This run uses the ASAP7 PDK with modified .lib files. The gates' delay, capacitance and power values were changed, so the results differ from those of the original ASAP7. The other PDK files (.lef, .gds, wire RC) are unchanged.

--- config.mk ---
export PLATFORM = asap7
export DESIGN_NAME = uart_rx_core
export DESIGN_NICKNAME = d
export VERILOG_FILES = /design/src/rtl/uart_rx_core_pkg.sv /design/src/rtl/uart_rx_core_sync_2ff.sv /design/src/rtl/uart_rx_core.sv
export SDC_FILE = /design/constraint.sdc
export NUM_CORES = 1
export LEC_CHECK = 0
export BUFFER_PORTS_ARGS = -buffer_cell BUFx2_ASAP7_75t_R
export CAP_MARGIN = 25
export CORE_ASPECT_RATIO = 1.75
export CORE_MARGIN = 1.2
export CORE_UTILIZATION = 50
export CORNER = TC
export CTS_BUF_LIST = BUFx8_ASAP7_75t_R
export DETAILED_ROUTE_END_ITERATION = 7
export PLACE_DENSITY = 0.78
export REMOVE_ABC_BUFFERS = 1
export SLEW_MARGIN = 0
export SYNTH_ARGS = -nofsm -noshare
export SYNTH_HDL_FRONTEND = slang
export SYNTH_SLANG_ARGS = --single-unit
export TC_NLDM_LIB_FILES = /design/modified/asap7sc7p5t_AO_RVT_TT_nldm_211120.lib /design/modified/asap7sc7p5t_INVBUF_RVT_TT_nldm_220122.lib /design/modified/asap7sc7p5t_OA_RVT_TT_nldm_211120.lib /design/modified/asap7sc7p5t_SIMPLE_RVT_TT_nldm_211120.lib /design/modified/asap7sc7p5t_SEQ_RVT_TT_nldm_220123.lib
--- constraint.sdc ---
# times in ps, capacitances in fF
create_clock -name clk -period 390 [get_ports clk]
set_input_delay 39 -clock clk [delete_from_list [all_inputs] [get_ports clk]]
set_output_delay 39 -clock clk [all_outputs]
set_load 3 [all_outputs]
--- src/rtl/uart_rx_core_pkg.sv ---
// uart_rx_core_pkg
//   Shared types and constants for the UART receiver.
//   - rx_state_e   : receiver FSM states
//   - DEF_*        : default frame/oversampling parameters
//   - clog2()      : counter width helper (never returns less than 1)
package uart_rx_core_pkg;

  typedef enum logic [2:0] {
    IDLE  = 3'd0,
    START = 3'd1,
    DATA  = 3'd2,
    STOP  = 3'd3,
    BREAK = 3'd4
  } rx_state_e;

  localparam int DEF_DATA_BITS   = 8;
  localparam int DEF_OVERSAMPLE  = 16;
  localparam int DEF_SYNC_STAGES = 2;

  function automatic int clog2(input int n);
    int r;
    r = 0;
    while ((1 << r) < n) r++;
    return (r < 1) ? 1 : r;
  endfunction

endpackage

--- src/rtl/uart_rx_core_sync_2ff.sv ---
// sync_2ff
//   Multi-stage flip-flop synchroniser for a single asynchronous bit.
//   Ports:
//     clk_i    in  system clock
//     rst_n_i  in  asynchronous active-low reset (chain loads RESET_VAL)
//     d_i      in  asynchronous input
//     q_o      out synchronised output (STAGES clocks of latency)
module sync_2ff #(
  parameter int   STAGES    = 2,
  parameter logic RESET_VAL = 1'b1
) (
  input  logic clk_i,
  input  logic rst_n_i,
  input  logic d_i,
  output logic q_o
);

  logic [STAGES-1:0] sync_q;

  always_ff @(posedge clk_i or negedge rst_n_i) begin
    if (!rst_n_i) begin
      sync_q <= {STAGES{RESET_VAL}};
    end else begin
      sync_q <= {sync_q[STAGES-2:0], d_i};
    end
  end

  assign q_o = sync_q[STAGES-1];

endmodule

--- src/rtl/uart_rx_core.sv ---
// uart_rx_core
//   8N1-style UART receiver using an oversampling tick. Each correctly framed
//   byte is presented on bus together with a one-cycle rx_done strobe; a low
//   stop bit produces a one-cycle frame_err strobe and leaves bus untouched.
//   Ports:
//     clk        in   system clock
//     rst_n      in   asynchronous active-low reset
//     dcom       in   serial line (idle high, asynchronous)
//     tick_in    in   OVERSAMPLE x baud enable pulse
//     bus        out  last good byte
//     rx_done    out  1-cycle pulse when bus updates
//     frame_err  out  1-cycle pulse on a low stop bit
//
//   state | meaning
//   ------+----------------------------------------------------------
//   IDLE  | line idle, waiting for a low sample
//   START | counting to mid start bit to reject glitches
//   DATA  | sampling DATA_BITS data bits at mid bit, LSB first
//   STOP  | sampling stop bit at mid bit
//   BREAK | stop bit was low; wait for line to return high
module uart_rx_core
  import uart_rx_core_pkg::*;
#(
  parameter int DATA_BITS   = DEF_DATA_BITS,
  parameter int OVERSAMPLE  = DEF_OVERSAMPLE,
  parameter int SYNC_STAGES = DEF_SYNC_STAGES
) (
  input  logic                 clk,
  input  logic                 rst_n,
  input  logic                 dcom,
  input  logic                 tick_in,
  output logic [DATA_BITS-1:0] bus,
  output logic                 rx_done,
  output logic                 frame_err
);

  localparam int TW = clog2(OVERSAMPLE);
  localparam int BW = clog2(DATA_BITS + 1);

  localparam logic [TW-1:0] TICK_MID  = TW'(OVERSAMPLE / 2 - 1);
  localparam logic [TW-1:0] TICK_LAST = TW'(OVERSAMPLE - 1);
  localparam logic [BW-1:0] BIT_LAST  = BW'(DATA_BITS - 1);

  logic rx_s;

  rx_state_e            state_q, state_d;
  logic [TW-1:0]        tick_cnt_q, tick_cnt_d;
  logic [BW-1:0]        bit_cnt_q, bit_cnt_d;
  logic [DATA_BITS-1:0] shift_q, shift_d;
  logic [DATA_BITS-1:0] bus_q, bus_d;
  logic                 rx_done_q, rx_done_d;
  logic                 frame_err_q, frame_err_d;

  sync_2ff #(
    .STAGES    (SYNC_STAGES),
    .RESET_VAL (1'b1)
  ) u_sync (
    .clk_i   (clk),
    .rst_n_i (rst_n),
    .d_i     (dcom),
    .q_o     (rx_s)
  );

  always_ff @(posedge clk or negedge rst_n) begin
    if (!rst_n) begin
      state_q     <= IDLE;
      tick_cnt_q  <= '0;
      bit_cnt_q   <= '0;
      shift_q     <= '0;
      bus_q       <= '0;
      rx_done_q   <= 1'b0;
      frame_err_q <= 1'b0;
    end else begin
      state_q     <= state_d;
      tick_cnt_q  <= tick_cnt_d;
      bit_cnt_q   <= bit_cnt_d;
      shift_q     <= shift_d;
      bus_q       <= bus_d;
      rx_done_q   <= rx_done_d;
      frame_err_q <= frame_err_d;
    end
  end

  // Everything advances only on tick cycles; strobes default low so they
  // are exactly one clock wide.
  always_comb begin
    state_d     = state_q;
    tick_cnt_d  = tick_cnt_q;
    bit_cnt_d   = bit_cnt_q;
    shift_d     = shift_q;
    bus_d       = bus_q;
    rx_done_d   = 1'b0;
    frame_err_d = 1'b0;

    if (tick_in) begin
      case (state_q)
        IDLE: begin
          if (!rx_s) begin
            state_d    = START;
            tick_cnt_d = '0;
          end
        end

        START: begin
          if (tick_cnt_q == TICK_MID) begin
            if (!rx_s) begin
              state_d    = DATA;
              tick_cnt_d = '0;
              bit_cnt_d  = '0;
            end else begin
              state_d = IDLE;
            end
          end else begin
            tick_cnt_d = tick_cnt_q + 1'b1;
          end
        end

        DATA: begin
          if (tick_cnt_q == TICK_LAST) begin
            shift_d    = {rx_s, shift_q[DATA_BITS-1:1]};
            tick_cnt_d = '0;
            bit_cnt_d  = bit_cnt_q + 1'b1;
            if (bit_cnt_q == BIT_LAST) begin
              state_d = STOP;
            end
          end else begin
            tick_cnt_d = tick_cnt_q + 1'b1;
          end
        end

        STOP: begin
          // Returning to IDLE at mid stop bit lets a start edge that follows
          // immediately be caught even with a slightly fast transmitter.
          if (tick_cnt_q == TICK_LAST) begin
            tick_cnt_d = '0;
            if (rx_s) begin
              bus_d     = shift_q;
              rx_done_d = 1'b1;
              state_d   = IDLE;
            end else begin
              frame_err_d = 1'b1;
              state_d     = BREAK;
            end
          end else begin
            tick_cnt_d = tick_cnt_q + 1'b1;
          end
        end

        BREAK: begin
          if (rx_s) begin
            state_d = IDLE;
          end
        end

        default: begin
          state_d = IDLE;
        end
      endcase
    end
  end

  assign bus       = bus_q;
  assign rx_done   = rx_done_q;
  assign frame_err = frame_err_q;

endmodule

--- asap7_excerpts/config.mk ---
# Some lines of asap7/config.mk
# The design's config.mk overrides what is set with ?=.
export DONT_USE_CELLS          = *x1p*_ASAP7* *xp*_ASAP7*
export DONT_USE_CELLS          += SDF* ICG*
export IO_PLACER_H             ?= M4
export IO_PLACER_V             ?= M5
export PLACE_DENSITY ?= 0.60
export MIN_ROUTING_LAYER       ?= M2
export MIN_CLK_ROUTING_LAYER   ?= M4
export MAX_ROUTING_LAYER       ?= M7
--- asap7_excerpts/tech.lef ---
# Some lines of asap7/lef/asap7_tech_1x_201209.lef
LAYER M1
  TYPE ROUTING ;
  DIRECTION VERTICAL ;
  PITCH 0.036 ;
  WIDTH 0.018 ;
END M1
LAYER M2
  TYPE ROUTING ;
  DIRECTION HORIZONTAL ;
  WIDTH 0.018 ;
  PITCH 0.045 0.036 ;
END M2
LAYER M3
  TYPE ROUTING ;
  DIRECTION VERTICAL ;
  PITCH 0.036 ;
  WIDTH 0.018 ;
END M3
LAYER M4
  TYPE ROUTING ;
  DIRECTION HORIZONTAL ;
  PITCH 0.048 ;
  WIDTH 0.024 ;
END M4
LAYER M5
  TYPE ROUTING ;
  DIRECTION VERTICAL ;
  PITCH 0.048 ;
  WIDTH 0.024 ;
END M5
LAYER M6
  TYPE ROUTING ;
  DIRECTION HORIZONTAL ;
  PITCH 0.064 ;
  WIDTH 0.032 ;
END M6
LAYER M7
  TYPE ROUTING ;
  DIRECTION VERTICAL ;
  PITCH 0.064 ;
  WIDTH 0.032 ;
  TYPE ROUTING ;
  DIRECTION VERTICAL ;
END M7
# Some lines of asap7/lef/asap7sc7p5t_28_R_1x_220121a.lef
SITE asap7sc7p5t
  CLASS CORE ;
  SIZE 0.054 BY 0.270 ;
END asap7sc7p5t
--- asap7_excerpts/setRC.tcl ---
# Some lines of asap7/setRC.tcl
# kohm/um and fF/um, for estimates until the routed wires are extracted.
set_layer_rc -layer M2 -resistance 4.62311E-02 -capacitance 1.84542E-01
set_layer_rc -layer M3 -resistance 3.63251E-02 -capacitance 1.53955E-01
set_layer_rc -layer M4 -resistance 2.03083E-02 -capacitance 1.89434E-01
set_layer_rc -layer M5 -resistance 1.93005E-02 -capacitance 1.71593E-01
set_layer_rc -layer M6 -resistance 1.18619E-02 -capacitance 1.76146E-01
set_layer_rc -layer M7 -resistance 1.25311E-02 -capacitance 1.47030E-01
set_wire_rc -signal -resistance 3.23151E-02 -capacitance 1.73323E-01
set_wire_rc -clock -resistance 5.13971E-02 -capacitance 1.44549E-01
--- asap7_excerpts/modified/cells.lib ---
/* modified .lib: these are not the original PDK's values */
/* An excerpt, not the whole library; the values are the modified ones that the flow read. It holds,
   for a selection of cell families, the type with the most instances after synthesis of run 1. Some
   cells of the worst setup path after synthesis of run 1 are included. Some of that path's arcs
   have their delay table, with only the index points near the path's slews and loads. Where several
   tables fit an arc's edges, the slowest sets its delay; tables that set no delay on this path are
   left out. Further tables are examples, with their first few index points only. Units and nominal
   conditions, the same in each file, are given once. Other cells, attributes and tables are
   omitted. */
/* /design/modified/asap7sc7p5t_AO_RVT_TT_nldm_211120.lib (modified) */
library (asap7sc7p5t_AO_RVT_TT_nldm_211120) {
  delay_model : table_lookup;
  capacitive_load_unit (1,ff);
  leakage_power_unit : "1pW";
  time_unit : "1ps";
  voltage_unit : "1V";
  nom_voltage : 0.7;
  lu_table_template (delay_template_7x7_x1) {
    variable_1 : input_net_transition;
    variable_2 : total_output_net_capacitance;
  }
  cell (AOI21x1_ASAP7_75t_R) {
    area : 0.11664;
    leakage_power () {
      value : 118.072;
    }
    pin (Y) {
      direction : output;
      function : "(!A1 * !B) + (!A2 * !B)";
      max_capacitance : 23.04;
      timing () {
        related_pin : "B";
        timing_sense : negative_unate;
        timing_type : combinational;
        when : "(A1 * !A2)";
        cell_rise (delay_template_7x7_x1) {
          index_1 ("10, 20");
          index_2 ("0.36, 0.72, 1.44");
          values ( \
            "10.2017, 11.6366, 14.5532", \
            "12.9463, 14.7318, 17.7439" \
          );
        }
      }
    }
    pin (A1) {
      direction : input;
      capacitance : 1.09027;
    }
    pin (A2) {
      direction : input;
      capacitance : 0.944023;
    }
    pin (B) {
      direction : input;
      capacitance : 1.11168;
    }
  }
}
/* /design/modified/asap7sc7p5t_INVBUF_RVT_TT_nldm_220122.lib (modified) */
library (asap7sc7p5t_INVBUF_RVT_TT_nldm_211120) {
  lu_table_template (delay_template_7x7_x1) {
    variable_1 : input_net_transition;
    variable_2 : total_output_net_capacitance;
  }
  cell (BUFx6f_ASAP7_75t_R) {
    area : 0.1458;
    leakage_power () {
      value : 208.729;
    }
    pin (Y) {
      direction : output;
      function : "A";
      max_capacitance : 184.32;
      timing () {
        related_pin : "A";
        timing_sense : positive_unate;
        timing_type : combinational;
        cell_fall (delay_template_7x7_x1) {
          index_1 ("10, 20, 40");
          index_2 ("5.76, 11.52, 23.04");
          values ( \
            "20.3349, 24.1777, 31.0336", \
            "23.9485, 27.7916, 34.6312", \
            "30.1943, 34.171, 41.0667" \
          );
        }
      }
    }
    pin (A) {
      direction : input;
      capacitance : 1.1307;
    }
  }
  cell (INVx1_ASAP7_75t_R) {
    area : 0.04374;
    leakage_power () {
      value : 31.2069;
    }
    pin (Y) {
      direction : output;
      function : "!A";
      max_capacitance : 46.08;
      timing () {
        related_pin : "A";
        timing_sense : negative_unate;
        timing_type : combinational;
        cell_rise (delay_template_7x7_x1) {
          index_1 ("5, 10, 20");
          index_2 ("0.72, 1.44");
          values ( \
            "4.97315, 7.0857", \
            "6.26354, 8.36345", \
            "8.3471, 10.9934" \
          );
        }
      }
    }
    pin (A) {
      direction : input;
      capacitance : 0.700519;
    }
  }
}
/* /design/modified/asap7sc7p5t_OA_RVT_TT_nldm_211120.lib (modified) */
library (asap7sc7p5t_OA_RVT_TT_nldm_211120) {
  lu_table_template (delay_template_7x7_x1) {
    variable_1 : input_net_transition;
    variable_2 : total_output_net_capacitance;
  }
  power_lut_template (power_template_7x7_x1) {
    variable_1 : input_transition_time;
    variable_2 : total_output_net_capacitance;
  }
  cell (OA21x2_ASAP7_75t_R) {
    area : 0.10206;
    leakage_power () {
      value : 80.0199;
    }
    pin (Y) {
      direction : output;
      function : "(A1 * B) + (A2 * B)";
      max_capacitance : 92.16;
      timing () {
        related_pin : "A2";
        timing_sense : positive_unate;
        timing_type : combinational;
        cell_fall (delay_template_7x7_x1) {
          index_1 ("5, 10, 20");
          index_2 ("1.44, 2.88");
          values ( \
            "24.2246, 27.747", \
            "25.6151, 29.1488", \
            "28.8287, 32.3611" \
          );
        }
      }
      internal_power () {
        related_pin : "B";
        when : "(!A1 * A2)";
        rise_power (power_template_7x7_x1) {
          index_1 ("5, 10, 20");
          index_2 ("1.44, 2.88");
          values ( \
            "0.169916, 0.178127", \
            "0.166293, 0.174257", \
            "0.1622, 0.165886" \
          );
        }
      }
    }
    pin (A1) {
      direction : input;
      capacitance : 0.654527;
    }
    pin (A2) {
      direction : input;
      capacitance : 0.690171;
    }
    pin (B) {
      direction : input;
      capacitance : 0.675732;
    }
  }
}
/* /design/modified/asap7sc7p5t_SIMPLE_RVT_TT_nldm_211120.lib (modified) */
library (asap7sc7p5t_SIMPLE_RVT_TT_nldm_211120) {
  lu_table_template (delay_template_7x7_x1) {
    variable_1 : input_net_transition;
    variable_2 : total_output_net_capacitance;
  }
  power_lut_template (power_template_7x7_x1) {
    variable_1 : input_transition_time;
    variable_2 : total_output_net_capacitance;
  }
  cell (AND2x2_ASAP7_75t_R) {
    area : 0.08748;
    leakage_power () {
      value : 122.825;
    }
    pin (Y) {
      direction : output;
      function : "(A * B)";
      max_capacitance : 92.16;
      timing () {
        related_pin : "A";
        timing_sense : positive_unate;
        timing_type : combinational;
        cell_rise (delay_template_7x7_x1) {
          index_1 ("5, 10");
          index_2 ("1.44, 2.88, 5.76");
          values ( \
            "13.5389, 16.0355, 20.373", \
            "14.3828, 16.8719, 21.2261" \
          );
        }
      }
    }
    pin (A) {
      direction : input;
      capacitance : 0.550992;
    }
    pin (B) {
      direction : input;
      capacitance : 0.600007;
    }
  }
  cell (NAND2x1_ASAP7_75t_R) {
    area : 0.08748;
    leakage_power () {
      value : 67.5143;
    }
    pin (Y) {
      direction : output;
      function : "(!A) + (!B)";
      max_capacitance : 46.08;
      timing () {
        related_pin : "A";
        timing_sense : negative_unate;
        timing_type : combinational;
        cell_rise (delay_template_7x7_x1) {
          index_1 ("5, 10, 20");
          index_2 ("0.72, 1.44");
          values ( \
            "12.245, 15.7427", \
            "14.2691, 17.8817", \
            "18.5858, 22.1303" \
          );
        }
      }
      internal_power () {
        related_pin : "B";
        rise_power (power_template_7x7_x1) {
          index_1 ("5, 10, 20");
          index_2 ("0.72, 1.44, 2.88");
          values ( \
            "0.29472, 0.306444, 0.31594", \
            "0.283126, 0.292311, 0.302936", \
            "0.271656, 0.278645, 0.289232" \
          );
        }
      }
    }
    pin (A) {
      direction : input;
      capacitance : 1.02979;
    }
    pin (B) {
      direction : input;
      capacitance : 1.02994;
    }
  }
  cell (NOR2x1_ASAP7_75t_R) {
    area : 0.08748;
    leakage_power () {
      value : 53.3408;
    }
    pin (Y) {
      direction : output;
      function : "(!A * !B)";
      max_capacitance : 46.08;
      timing () {
        related_pin : "A";
        timing_sense : negative_unate;
        timing_type : combinational;
        cell_rise (delay_template_7x7_x1) {
          index_1 ("5, 10");
          index_2 ("0.72, 1.44, 2.88");
          values ( \
            "9.49606, 12.3667, 18.0219", \
            "11.0345, 13.9278, 19.6124" \
          );
        }
      }
    }
    pin (A) {
      direction : input;
      capacitance : 1.14155;
    }
    pin (B) {
      direction : input;
      capacitance : 1.15959;
    }
  }
  cell (OR2x2_ASAP7_75t_R) {
    area : 0.08748;
    pin (Y) {
      direction : output;
      function : "(A) + (B)";
      max_capacitance : 92.16;
      timing () {
        related_pin : "B";
        timing_sense : positive_unate;
        timing_type : combinational;
        cell_fall (delay_template_7x7_x1) {
          index_1 ("20, 40, 80");
          index_2 ("1.44, 2.88");
          values ( \
            "34.6986, 39.0475", \
            "42.2479, 46.6622", \
            "52.9019, 57.5132" \
          );
        }
      }
    }
    pin (A) {
      direction : input;
      capacitance : 0.461112;
    }
    pin (B) {
      direction : input;
      capacitance : 0.473895;
    }
  }
  cell (OR3x1_ASAP7_75t_R) {
    area : 0.08748;
    leakage_power () {
      value : 67.1748;
    }
    pin (Y) {
      direction : output;
      function : "(A) + (B) + (C)";
      max_capacitance : 46.08;
    }
    pin (A) {
      direction : input;
      capacitance : 0.538273;
    }
    pin (B) {
      direction : input;
      capacitance : 0.503286;
    }
    pin (C) {
      direction : input;
      capacitance : 0.503547;
    }
  }
  cell (OR3x2_ASAP7_75t_R) {
    area : 0.10206;
    pin (Y) {
      direction : output;
      function : "(A) + (B) + (C)";
      max_capacitance : 92.16;
      timing () {
        related_pin : "B";
        timing_sense : positive_unate;
        timing_type : combinational;
        cell_fall (delay_template_7x7_x1) {
          index_1 ("10, 20, 40");
          index_2 ("2.88, 5.76");
          values ( \
            "50.2548, 58.6588", \
            "53.2704, 61.6919", \
            "59.4277, 67.8371" \
          );
        }
      }
    }
    pin (A) {
      direction : input;
      capacitance : 0.538229;
    }
    pin (B) {
      direction : input;
      capacitance : 0.501512;
    }
    pin (C) {
      direction : input;
      capacitance : 0.528228;
    }
  }
  cell (TIEHIx1_ASAP7_75t_R) {
    area : 0.04374;
    leakage_power () {
      value : 0.464721;
    }
    pin (H) {
      direction : output;
      function : "1";
    }
  }
}
/* /design/modified/asap7sc7p5t_SEQ_RVT_TT_nldm_220123.lib (modified) */
library (asap7sc7p5t_SEQ_RVT_TT_nldm_220123) {
  lu_table_template (delay_template_7x7) {
    variable_1 : input_net_transition;
    variable_2 : total_output_net_capacitance;
  }
  power_lut_template (passive_power_template_7x1) {
    variable_1 : input_transition_time;
  }
  cell (DFFASRHQNx1_ASAP7_75t_R) {
    area : 0.37908;
    leakage_power () {
      value : 265.471;
    }
    pin (QN) {
      direction : output;
      function : "IQN";
      max_capacitance : 46.08;
      timing () {
        related_pin : "CLK";
        timing_sense : non_unate;
        timing_type : rising_edge;
        cell_fall (delay_template_7x7) {
          index_1 ("5, 10");
          index_2 ("1.44, 2.88, 5.76");
          values ( \
            "43.5998, 50.4121, 60.484", \
            "44.8934, 51.7091, 61.7809" \
          );
        }
      }
    }
    pin (CLK) {
      direction : input;
      capacitance : 0.449012;
      internal_power () {
        when : "(!D * !RESETN * !SETN * !QN)";
        rise_power (passive_power_template_7x1) {
          index_1 ("5, 10, 20");
          values ( \
            "0.472615, 0.467471, 0.458834" \
          );
        }
      }
    }
    pin (D) {
      direction : input;
      capacitance : 0.544829;
    }
    pin (RESETN) {
      direction : input;
      capacitance : 0.717596;
    }
    pin (SETN) {
      direction : input;
      capacitance : 1.04707;
    }
    ff (IQN,IQNN) {
      clear : "!SETN";
      clocked_on : "CLK";
      next_state : "!D";
      preset : "!RESETN";
    }
  }
}
Results with the modified .lib:
==> After elaboration in Yosys (flattened, before gate mapping) <==
Cells that the tools add are included.
{ "word_totals": {"ff_bits": 31, "latch_bits": 0, "ramBits": 0, "romBits": 0, "inputBits": 4, "out_inout_bits": 10, "word_cells": 58, "n_memories": 0} }
{ "classes": {"addsub": 2, "multipliers": 0, "n_div": 0, "magnitude_cmp": 0, "n_eq_ne": 14, "n_shift": 0, "n_mux": 25, "bitwise": 0, "reduce_logical": 9} }
{ "ops": {"columns": ["operator", "count"], "rows": [
  ["$mux W4", 6],
  ["$mux W3", 7],
  ["$pmux W3 S5", 1],
  ["$ne A2 B2 Y1 const B", 6],
  ["$pmux W4 S3", 1],
  ["$add A4 B1 Y4 const B", 2],
  ["$eq A4 B3 Y1 const B", 2],
  ["$mux W1", 8],
  ["$pmux W4 S2", 1],
  ["$reduce_and A7 Y1", 1],
  ["$eq A3 B2 Y1 const B", 2],
  ["$reduce_and A5 Y1", 1],
  ["$eq A4 B4 Y1 const B", 1],
  ["$reduce_and A4 Y1", 1],
  ["$eq A3 B1 Y1 const B", 1],
  ["$eq A3 B3 Y1 const B", 1],
  ["$logic_not A3 Y1", 1],
  ["$reduce_and A3 Y1", 1],
  ["$reduce_bool A3 Y1", 1],
  ["$mux W2", 1],
  ["$ne A2 B1 Y1 const B", 1],
  ["$reduce_and A2 Y1", 1],
  ["$reduce_bool A2 Y1", 1],
  ["$reduce_or A2 Y1", 1]
]} }

==> Depth between registers and ports, before layout <==
Gate-level depths: netlist of run 1.
{ "logic_depth": {"ltp_word": 4, "depth_mapped": 7, "mapped_depth_nobuf": 5} }

==> Modules after synthesis <==
From an unflattened synthesis of run 1, not the netlist that was laid out.
{ "unflattened": {"hier_cells": 165, "area_unflattened_um2": 23.649} }
{ "by_module_without_submodules": {"columns": ["module", "instances", "cells_each", "area_per_inst_um2", "seq_area_each_um2"], "rows": [
  ["uart_rx_core", 1, 160, 22.730, 10.993],
  ["sync_2ff", 1, 5, 0.919, 0.758]
]} }

==> Worst setup path before layout of run 1 <==
No wires, ideal clock.
{ "synth_path": {"path_kind": "flip-flop to flip-flop", "from": "register tick_cnt_q[0]", "to": "register bit_cnt_q[3]", "setup_ps": 21.1, "arrival_ps": 275.6, "t_required_ps": 368.9, "setup_slack_ps": 93.3, "path_stages_with_launch": 7, "path_cell_list": "DFFASRHQNx1 > OR3x2 > OR2x2 > OR5x1 > BUFx6f > OA21x2 > AOI21x1"} }
{ "synth_between": {"elab_chain_cells": 3, "word_cells_on_any_way": 5, "classes_between": "eq/ne (4); reduce/logical (1)"} }
{ "synth_lines": {"columns": ["item", "line_no", "text"], "rows": [
  ["from (decl)", "uart_rx_core.sv:47", "logic [TW-1:0] tick_cnt_q, tick_cnt_d;"],
  ["from (signal assigned)", "uart_rx_core.sv:75", "tick_cnt_q <= tick_cnt_d;"],
  ["$eq A4 B4 Y1 / $eq A4 B3 Y1 (equally long branches)", "uart_rx_core.sv:119, uart_rx_core.sv:105", null],
  ["$ne A2 B2 Y1 (no line)", null, null],
  ["$reduce_and A5 Y1 (no line) *", null, null],
  ["to (signal assigned)", "uart_rx_core.sv:76", "bit_cnt_q <= bit_cnt_d;"],
  ["to (decl)", "uart_rx_core.sv:48", "logic [BW-1:0] bit_cnt_q, bit_cnt_d;"]
]} }
Every way passes the cells marked *; elsewhere a longest branch is shown, timed or not.
A chain may end at the register's enable or synchronous reset.

==> Worst setup path after layout of run 1 <==
{ "layout_path": {"from": "register tick_cnt_q[0]", "to": "register shift_q[7]"} }
{ "layout_between": {"elab_chain_cells": 2} }
{ "layout_lines": {"columns": ["item", "line_no", "text"], "rows": [
  ["$eq A4 B4 Y1", "uart_rx_core.sv:119", "if (tick_cnt_q == TICK_LAST) begin"],
  ["$reduce_and A3 Y1 (no line)", null, null],
  ["to (signal assigned)", "uart_rx_core.sv:77", "shift_q <= shift_d;"],
  ["to (decl)", "uart_rx_core.sv:49", "logic [DATA_BITS-1:0] shift_q, shift_d;"]
]} }
No other way between the ends.

==> The excerpt's cells in the synthesized netlist of run 1 <==
{ "synth_cells_by_type": {"columns": ["cell", "count", "total_area_um2"], "rows": [
  ["DFFASRHQNx1", 31, 11.751],
  ["INVx1", 23, 1.006],
  ["NAND2x1", 21, 1.837],
  ["OA21x2", 12, 1.225],
  ["AND2x2", 12, 1.050],
  ["AOI21x1", 10, 1.166],
  ["OR3x1", 5, 0.437],
  ["BUFx6f", 3, 0.437],
  ["NOR2x1", 3, 0.262],
  ["OR3x2", 1, 0.102],
  ["OR2x2", 1, 0.087],
  ["TIEHIx1", 1, 0.044],
  ["other types (14)", 32, 3.616],
  ["total", 155, 23.022]
]} }

==> Slew, load and delay along the worst setup path after synthesis of run 1 <==
No wires, ideal clock.
{ "synth_path_start": {"path_kind": "flip-flop to flip-flop", "launch_clk_at_ps": 0.0} }
{ "synth_arcs": {"columns": ["cell", "arc", "edge_in_out", "input_transition_ps", "fanout", "load_fF", "cell_delay_ps"], "rows": [
  ["DFFASRHQNx1", "CLK -> QN", "rise -> fall", 0.0, 5, 3.34, 50.7],
  ["OR3x2", "B -> Y", "fall -> fall", 30.8, 5, 3.98, 59.8],
  ["OR2x2", "B -> Y", "fall -> fall", 29.7, 2, 0.92, 36.8],
  ["OR5x1", "E -> Y", "fall -> fall", 12.6, 1, 1.13, 63.0],
  ["BUFx6f", "A -> Y", "fall -> fall", 24.5, 10, 9.01, 27.5],
  ["OA21x2", "A2 -> Y", "fall -> fall", 15.5, 1, 1.11, 26.6],
  ["AOI21x1", "B -> Y", "fall -> rise", 10.7, 1, 0.54, 11.2]
]} }
{ "synth_capture": {"arrival_ps": 275.6, "t_required_ps": 368.9, "setup_slack_ps": 93.3} }

Results with the modified .lib:
==> reports/qor.yml, run 1 <==
cts_inserted_buffers: 5
placement.io_buffers: 13
ys_types: 26
synth-seq-area-share: 0.510
grt_max_degree: 32
yosys_warnings: 1
drt-initial-drc-count: 44
startpoint_type: "flop"
post-dp-hpwl_microns: 280
grt_setup_unrepaired: "no"
path_cells: "OR3x2 > OR2x2 > OR5x1 > BUFx3 > NAND2x1 > OA21x2"
route.final.wire_length_microns: 365
fp.dieH_microns: 11.4
synthTopCellsByArea: "DFFASRHQNx1 (51%), NAND2x1 (8.0%), OA21x2 (5.3%)"
design.die.area_sq_um: 85.6
syn-mean-instance-area_sq_um: 0.149
power_switching_share: 0.237
critical-path-max-stage-delay_ps: 66
grt_first_pass_wirelength_microns: 630
flow.area_growth_from_synthesis_pct: 20.0
end_kind: "flop"
detail-route-antenna-nets: 0
detailroute.via_count: 1492
drive_above_1_share: 0.267
power.static_leakage_nw: 14.3
post-route-drc-count: 0
use_m2: 0.103
cts_tree: "built"
max_clock_freq_mhz: 3190
mostFrequentLayoutCells: "DFFASRHQNx1 (31), TIEHIx1 (31), INVx1 (23)"
power.density_nw_per_um2: 13300
finalSetupViolations: 0
tightest_slew_ps: 142
synth_area_leader_cell: "DFFASRHQNx1"
cts_post_setup_buffers_inserted: 0
clkPwrFrac: 0.348
number_of_placement_rows: 32
antenna_cells: 0
htree_levels: 2
p_total_uw: 368
worst_skew_pair.late_latency_ps: 47
path_clk_slew_ps: 14
grt_overflow_total: 0
seq_power_share: 0.431
vias_per_cell: 5.61
groute.layer.m3.usage: 0.132
groute.usage.overall: 0.0565
tritoncts_num_sinks: 31
yosys_top_cell_area_share: 0.510
post_cts_resized: 0
skew_ps: 2.02
crit_path_top_delay_cell: "OR5x1"
use_m4: 0.0152
final-max-slew-violation-count: 0
max_slew_margin: 0.557
drv.max_cap_violation_count: 0
worst-endpoint-arrival_ps: 347
p_int_uw: 281
core_sq_um: 43.9
floorplan.initialDensity: 0.525
synthesis.area_sq_um: 23.0
finalWorstPathRequiredPeriod_ps: 313
floorplan.io_pins: 14
post_drt_wl_per_cell_microns: 1.37
final.setup.tns_ps: 0
grt_busiest_layer: "M3"
hp-class: "in2reg"
fillers: 214
grt_pass1_vias: 1437
die_outline_width_microns: 7.53
final-hold-violation-count: 0
peakVddDrop_mv: 6.61
syn-instance-count: 155
drt_pass1_iterations: 2
power.switching_uw: 87.1
routabilityCongestion: 0.527
final.period_utilization: 0.804
path_max_fanout: 9
status: "finished clean"
max-clock-path-buffers: 2
design.final.nets: 205
ys_seq_elements: 31
power.combinational.fraction: 0.221
clockRootBuffer: "BUFx8"
worstSetupPathType: "reg2reg"
required_ps: 424
==> final timing paths <==
kind | startpoint | endpoint | slack, ps | cells after the start
max | tick_cnt_q[0] | shift_q[7] | 77 | 6
min in group asynchronous | rst_n | bus[0] | 21 | 1
max reg2reg | tick_cnt_q[0] | shift_q[7] | 77 | 6
min | dcom | u_sync.sync_q[0] | 14 | 2
min reg2reg | u_sync.sync_q[0] | u_sync.sync_q[1] | 34 | 1
max in group asynchronous | rst_n | u_sync.sync_q[1] | 312 | 1
==> worst max-delay path, delay by kind of cell (launching register included) <==
family / cells / cell delay [ps]
and+or+nand+nor: 4 / 184
DFF: 1 / 56
buffers and inverters: 1 / 35
AOI/OAI and AO/OA: 1 / 24
==> registers in the layout (all words and copies together) (netlist names) <==
name / flops
bit_cnt_q: 4
bus: 8
frame_err: 1
rx_done: 1
shift_q: 8
state_q: 3
tick_cnt_q: 4
u_sync.sync_q: 2
==> synthesized netlist by cell type <==
cell         instances
AND5x1               2
BUFx6f               3
TIEHIx1              1
BUFx8                2
AO221x1              1
OR2x2                1
OA211x2              3
AO32x1               1
NAND2x1             21
AND4x1               2
OR5x1                1
OR3x1                5
AND3x1               4
DFFASRHQNx1         31
AND2x2              12
BUFx2                1
OR2x4                1
OR4x1                2
NOR2x1               3
INVx1               23
AO21x1               9
AOI21x1             10
OA21x2              12
OR3x2                1
OA31x2               1
AOI211x1             2
==> cell type report <==
type,instances,area [sq um],share of cell area
clock buffers,6,1.05,0.0380
clock inverters,2,0.131,0.00475
inverters,23,1.01,0.0364
multi-input cells,94,9.36,0.339
flip-flops and latches,31,11.8,0.425
well taps,64,1.87,0.0675
tie cells,31,1.36,0.0491
repair buffers,15,1.11,0.0401
==> metrics by stage <==
step	hold WS, ps	util	cell area [sq um]	std cells	worst slack, ps
final	14.0	0.630	27.6	266	76.5
after global routing	12.6	0.630	27.6	266	68.5
after CTS	13.8	0.630	27.6	266	77.3
after detailed placement	35.0	0.601	26.4	257	81.4
after global placement	34.8	0.601	26.4	257	83.5
after floorplan	19.0	-	23.5	179	60.7
==> kinds of logic after synthesis <==
family / Yosys count / share of synthesized area
buf+inv: 29 / 0.0811
flops: 31 / 0.510
other cells: 1 / 0.00190
compound gates: 39 / 0.189
simple gates: 55 / 0.217
==> metal layers <==
metal	routed length (microns)	vias to the layer above
M2	118	821
M4	20	15
M1	-	571
M3	214	85
M5	11	0
M6	0	0
M7	0	-
==> power groups by stage <==
stage / logic, mW / registers [mW] / clock network, mW
final: 0.0813 / 0.158 / 0.128
after global routing: 0.0837 / 0.159 / 0.132
after CTS: 0.0803 / 0.158 / 0.129
after detailed placement: 0.0797 / 0.161 / 0
after global placement: 0.0783 / 0.160 / 0
after floorplan: 0.0709 / 0.158 / 0
==> timing repair <==
action / 4_1_cts / 5_1_grt
setup endpoints to repair: 0 / 0
hold buffers: 1 / 0
endpoints found under the hold margin: 1 / 0
No activity file was read; power rests on OpenSTA's default activity.
==> inputs of run 2 (changes only) <==
==> constraint.sdc (replaced) <==
# times in ps, capacitances in fF
create_clock -name clk -period 321 [get_ports clk]
set_input_delay 32.1 -clock clk [delete_from_list [all_inputs] [get_ports clk]]
set_output_delay 32.1 -clock clk [all_outputs]
set_load 3 [all_outputs]
Results with the modified .lib:
==> run 2 against run 1 <==
- global-route usage increased by 0.10 points
- fmax grew 3.4%
- worst hold slack got worse by 6.5 ps
- critical endpoint is now shift_q[3]
- sequential power grew 22%
- critical path depth decreased by 1
- first-iteration DRC count is 18% lower
==> reports/qor.yml, run 2 (same netlist as run 1, synthesis figures left out) <==
tightest_slew_ps: 134
hold_fix_buffers_cts: 1
worst_hold_slack_ps: 7.44
path_max_fanout: 7
path_clk_slew_ps: 14
max-clock-path-buffers: 2
layout.cells.non_filler: 266
grt_setup_unrepaired: "no"
fillers: 246
drv.max_cap_violation_count: 0
core_sq_um: 43.9
critical_path.top_delay_family: "simple AND/OR/NAND/NOR gates"
number_of_placement_rows: 32
design.final.nets: 205
floorplan.io_pins: 14
antenna_cells: 0
placedCellCount: 257
end_kind: "flop"
htree_levels: 2
clockRootBuffer: "BUFx8"
routabilityCongestion: 0.513
mostFrequentLayoutCells: "DFFASRHQNx1 (31), TIEHIx1 (31), INVx1 (23)"
post_drt_wl_per_cell_microns: 1.39
drive_above_1_share: 0.267
design.die.area_sq_um: 85.6
tritoncts_num_sinks: 31
final-hold-violation-count: 0
finalSetupViolations: 0
post-dp-hpwl_microns: 286
die_outline_width_microns: 7.53
drt-initial-drc-count: 36
placement.io_buffers: 13
post_cts_resized: 0
worstSetupPathType: "reg2reg"
grt_pass1_vias: 1405
post-route-drc-count: 0
skew_ps: 1.77
power.density_nw_per_um2: 16200
drt_pass1_iterations: 2
finalWorstPathRequiredPeriod_ps: 303
max_slew_margin: 0.580
max_clock_freq_mhz: 3300
cts_tree: "built"
status: "finished clean"
peakVddDrop_mv: 7.01
groute.usage.overall: 0.0575
grt_first_pass_wirelength_microns: 630
grt_overflow_total: 0
startpoint_type: "flop"
final.period_utilization: 0.944
grt_max_degree: 32
final.setup.tns_ps: 0
crit_path_top_delay_cell: "OR5x1"
route.final.wire_length_microns: 369
detail-route-antenna-nets: 0
required_ps: 355
path_cells: "OR3x2 > OR2x2 > OR5x1 > BUFx3 > AOI21x1"
flow.area_growth_from_synthesis_pct: 20.0
worst-endpoint-arrival_ps: 337
hp-class: "in2reg"
power.static_leakage_nw: 14.3
critical-path-max-stage-delay_ps: 77
worst_skew_pair.late_latency_ps: 47
cts_inserted_buffers: 5
vias_per_cell: 5.64
fp.dieH_microns: 11.4
floorplan.initialDensity: 0.525
cts_post_setup_buffers_inserted: 0
timing.critical_path.buf_inv: 1
detailroute.via_count: 1500
final-max-slew-violation-count: 0
-- run 2: worst paths after layout --
check / start / end / slack (ps) / cells after the start
setup / recovery: tick_cnt_q[0] / shift_q[3] / 18 / 5
hold / removal: dcom / u_sync.sync_q[0] / 7 / 2
setup reg to reg: tick_cnt_q[0] / shift_q[3] / 18 / 5
hold reg to reg: u_sync.sync_q[0] / u_sync.sync_q[1] / 35 / 1
max in group asynchronous: rst_n / u_sync.sync_q[0] / 256 / 1
min in group asynchronous: rst_n / bus[3] / 15 / 1
-- run 2: routing by layer --
metal | global-route usage | up-vias | routed length, microns
M7 | 0 | - | 0
M5 | 0.0207 | 0 | 8
M6 | 0 | 0 | 0
M1 | - | 571 | -
M3 | 0.139 | 65 | 217
M4 | 0.0142 | 13 | 21
M2 | 0.102 | 851 | 121
-- run 2: power by group --
| group | switching [mW] | leakage [nW] | internal [mW] | total (mW) |
|---|---|---|---|---|
| combinational | 0.0443 | 8.69 | 0.0537 | 0.0980 |
| clock | 0.0407 | 0.809 | 0.115 | 0.156 |
| sequential | 0.0208 | 4.75 | 0.172 | 0.193 |
| total | 0.106 | 14.3 | 0.341 | 0.447 |
-- run 2: worst register-to-register path: stages, from the launching register on --
cell and delay, ps:
DFFASRHQNx1 56, OR3x2 64, OR2x2 39, OR5x1 77, BUFx3 38, AOI21x1 16
-- run 2: metrics by stage --
step | setup WS [ps] | power (mW) | cell area (sq um) | utilization
after floorplan | -8.31 | 0.279 | 23.5 | -
after global placement | 25.1 | 0.290 | 26.4 | 0.601
after detailed placement | 18.0 | 0.292 | 26.4 | 0.601
after CTS | 18.4 | 0.446 | 27.6 | 0.630
after global routing | 11.3 | 0.456 | 27.6 | 0.630
final | 17.9 | 0.447 | 27.6 | 0.630
-- run 2: area by class of cell --
type,count,area (sq um),area share
repair buffers,15,1.11,0.0401
multi-input cells,94,9.36,0.339
tie cells,31,1.36,0.0491
well taps,64,1.87,0.0675
inverters,23,1.01,0.0364
clock buffers,6,1.05,0.0380
flip-flops and latches,31,11.8,0.425
clock inverters,2,0.131,0.00475
==> inputs of run 3 (changes only) <==
--- a/config.mk
+++ b/config.mk
@@ -5,7 +5,7 @@
 export SDC_FILE = /design/constraint.sdc
 export NUM_CORES = 1
 export LEC_CHECK = 0
-export BUFFER_PORTS_ARGS = -buffer_cell BUFx2_ASAP7_75t_R
+export BUFFER_PORTS_ARGS = -buffer_cell BUFx3_ASAP7_75t_R
 export CAP_MARGIN = 25
 export CORE_ASPECT_RATIO = 1.75
 export CORE_MARGIN = 1.2
==> constraint.sdc (replaced) <==
# times in ps, capacitances in fF
create_clock -name clk -period 321 [get_ports clk]
set_input_delay 96.3 -clock clk [delete_from_list [all_inputs] [get_ports clk]]
set_output_delay 96.3 -clock clk [all_outputs]
set_load 3 [all_outputs]
Results with the modified .lib:
==> run 3 against run 2 <==
- critical path depth did not move
- worst hold slack gained 27 ps
- clock skew increased by 0.13 ps
- count of clock-buffer cells in the layout decreased by 1
- fmax grew 0.38%
- via count down 4.4%
- sequential power is essentially flat
- non-clock buffer count is 1 lower
- die area is the same
- largest power group unchanged
- critical endpoint is now shift_q[4]
- flip-flop and latch count unchanged
==> reports/qor.yml, run 3 (same netlist as run 1, synthesis figures left out) <==
status: "finished clean"
worst_skew_pair.late_latency_ps: 47
grt_first_pass_wirelength_microns: 620
p_total_uw: 428
number_of_placement_rows: 32
seq_power_share: 0.450
path_clk_slew_ps: 14
power_switching_share: 0.245
critical-path-max-stage-delay_ps: 77
m4_wirelength_microns: 16
grt_max_degree: 32
final.period_utilization: 0.941
p_int_uw: 323
grt_setup_unrepaired: "no"
die_outline_width_microns: 7.53
mostFrequentLayoutCells: "DFFASRHQNx1 (31), TIEHIx1 (31), INVx1 (23)"
whs_path_depth: 1
post-route-drc-count: 0
end_kind: "flop"
worstSetupPathType: "reg2reg"
cts_tree: "built"
r2r_slack_ps: 19
tightest_slew_ps: 109
stdcell_area_sq_um: 27.6
design.final.nets: 204
drt-initial-drc-count: 35
power.static_leakage_nw: 14.5
route.final.wire_length_microns: 362
post-dp-hpwl_microns: 280
routabilityCongestion: 0.526
peakVddDrop_mv: 8.24
timing.hold.worst_endpoint: "u_sync.sync_q[1]"
power.density_nw_per_um2: 15500
drt_pass1_iterations: 2
placement.io_buffers: 13
max-clock-path-buffers: 2
path_max_fanout: 7
grt_overflow_total: 0
required_ps: 354
htree_levels: 2
max_clock_freq_mhz: 3310
route.m3.wl_microns: 211
floorplan.io_pins: 14
vias_per_cell: 5.41
final_core_util: 0.630
preCtsSetupSlack_ps: 21.0
detail-route-antenna-nets: 0
floorplan.initialDensity: 0.525
fp.dieH_microns: 11.4
antenna_cells: 0
cts_inserted_buffers: 5
post_drt_wl_per_cell_microns: 1.37
hp-class: "reg2reg"
post_cts_resized: 0
timing.reg2reg.worst_path_depth: 5
detailroute.via_count: 1434
grt_pass1_vias: 1433
hold_fix_buffers_cts: 0
skew_ps: 1.91
path_cells: "OR3x2 > OR2x2 > OR5x1 > BUFx3 > AOI21x1"
worst-endpoint-arrival_ps: 335
cts_post_setup_buffers_inserted: 0
clkPwrFrac: 0.320
placedCellCount: 257
crit-reg2reg-launch: "tick_cnt_q[0]"
wirelength_m2_microns: 123
design.die.area_sq_um: 85.6
drv.max_cap_violation_count: 0
finalWorstPathRequiredPeriod_ps: 302
rr_endpoint: "shift_q[4]"
power.combinational.fraction: 0.230
tritoncts_num_sinks: 31
hold_path_startpoint: "u_sync.sync_q[0]"
groute.usage.overall: 0.0557
finalSetupViolations: 0
final_critical_path_setup_slack_ps: 19.0
max_slew_margin: 0.661
placement.cell_area_sq_um: 26.6
crit_path_top_delay_cell: "OR5x1"
core_sq_um: 43.9
clockRootBuffer: "BUFx8"
fillers: 242
critPathLaunch: "tick_cnt_q[0]"
final-max-slew-violation-count: 0
drive_above_1_share: 0.264
power.switching_uw: 105
final-hold-violation-count: 0
worst_hold_slack_ps: 34.7
layout.cells.non_filler: 265
final.setup.tns_ps: 0
flow.area_growth_from_synthesis_pct: 19.9
startpoint_type: "flop"
-- run 3: cell count changes in the layout (fill, tap and decap cells not counted), sizes merged --
cell / previous run / this run
BUF: 21 / 19
INV: 25 / 26
-- run 3: metal layers --
| layer | share of wire | up-vias | GRT usage |
|---|---|---|---|
| M7 | 0 | - | 0 |
| M6 | 0 | 0 | 0 |
| M5 | 0.028 | 0 | 0.0188 |
| M4 | 0.044 | 15 | 0.0142 |
| M3 | 0.58 | 55 | 0.136 |
| M2 | 0.34 | 795 | 0.0989 |
| M1 | - | 569 | - |
-- run 3: worst max-delay path by stage --
stage | cells past startpoint | end | slack, ps
final | 5 | shift_q[4] | 19
after global routing | 5 | shift_q[4] | 14
after CTS | 5 | shift_q[6] | 21
after detailed placement | 5 | shift_q[4] | 21
after global placement | 5 | shift_q[1] | 25
after floorplan | 5 | bit_cnt_q[3] | -8
-- run 3: power groups by stage --
stage / clock [mW] / sequential, mW / combinational, mW
2_1_floorplan: 0 / 0.192 / 0.0862
3_3_place_gp: 0 / 0.195 / 0.0958
3_5_place_dp: 0 / 0.195 / 0.0976
4_1_cts: 0.138 / 0.192 / 0.0979
5_1_grt: 0.142 / 0.193 / 0.102
6_report: 0.137 / 0.193 / 0.0986
-- run 3: critical path: cells and delay by family (launching register included) --
kind	cells	cell delay, ps
AO/OA/AOI/OAI	1	15
buffers and inverters	1	38
flip-flops	1	56
AND/OR/NAND/NOR	3	178
-- run 3: area by class of cell --
| class | instances | area (sq um) | share of cell area |
|---|---|---|---|
| multi-input cells | 94 | 9.36 | 0.339 |
| flip-flops and latches | 31 | 11.8 | 0.426 |
| well taps | 64 | 1.87 | 0.0676 |
| repair buffers | 14 | 1.22 | 0.0444 |
| clock inverters | 3 | 0.175 | 0.00634 |
| tie cells | 31 | 1.36 | 0.0491 |
| clock buffers | 5 | 0.875 | 0.0317 |
| inverters | 23 | 1.01 | 0.0364 |
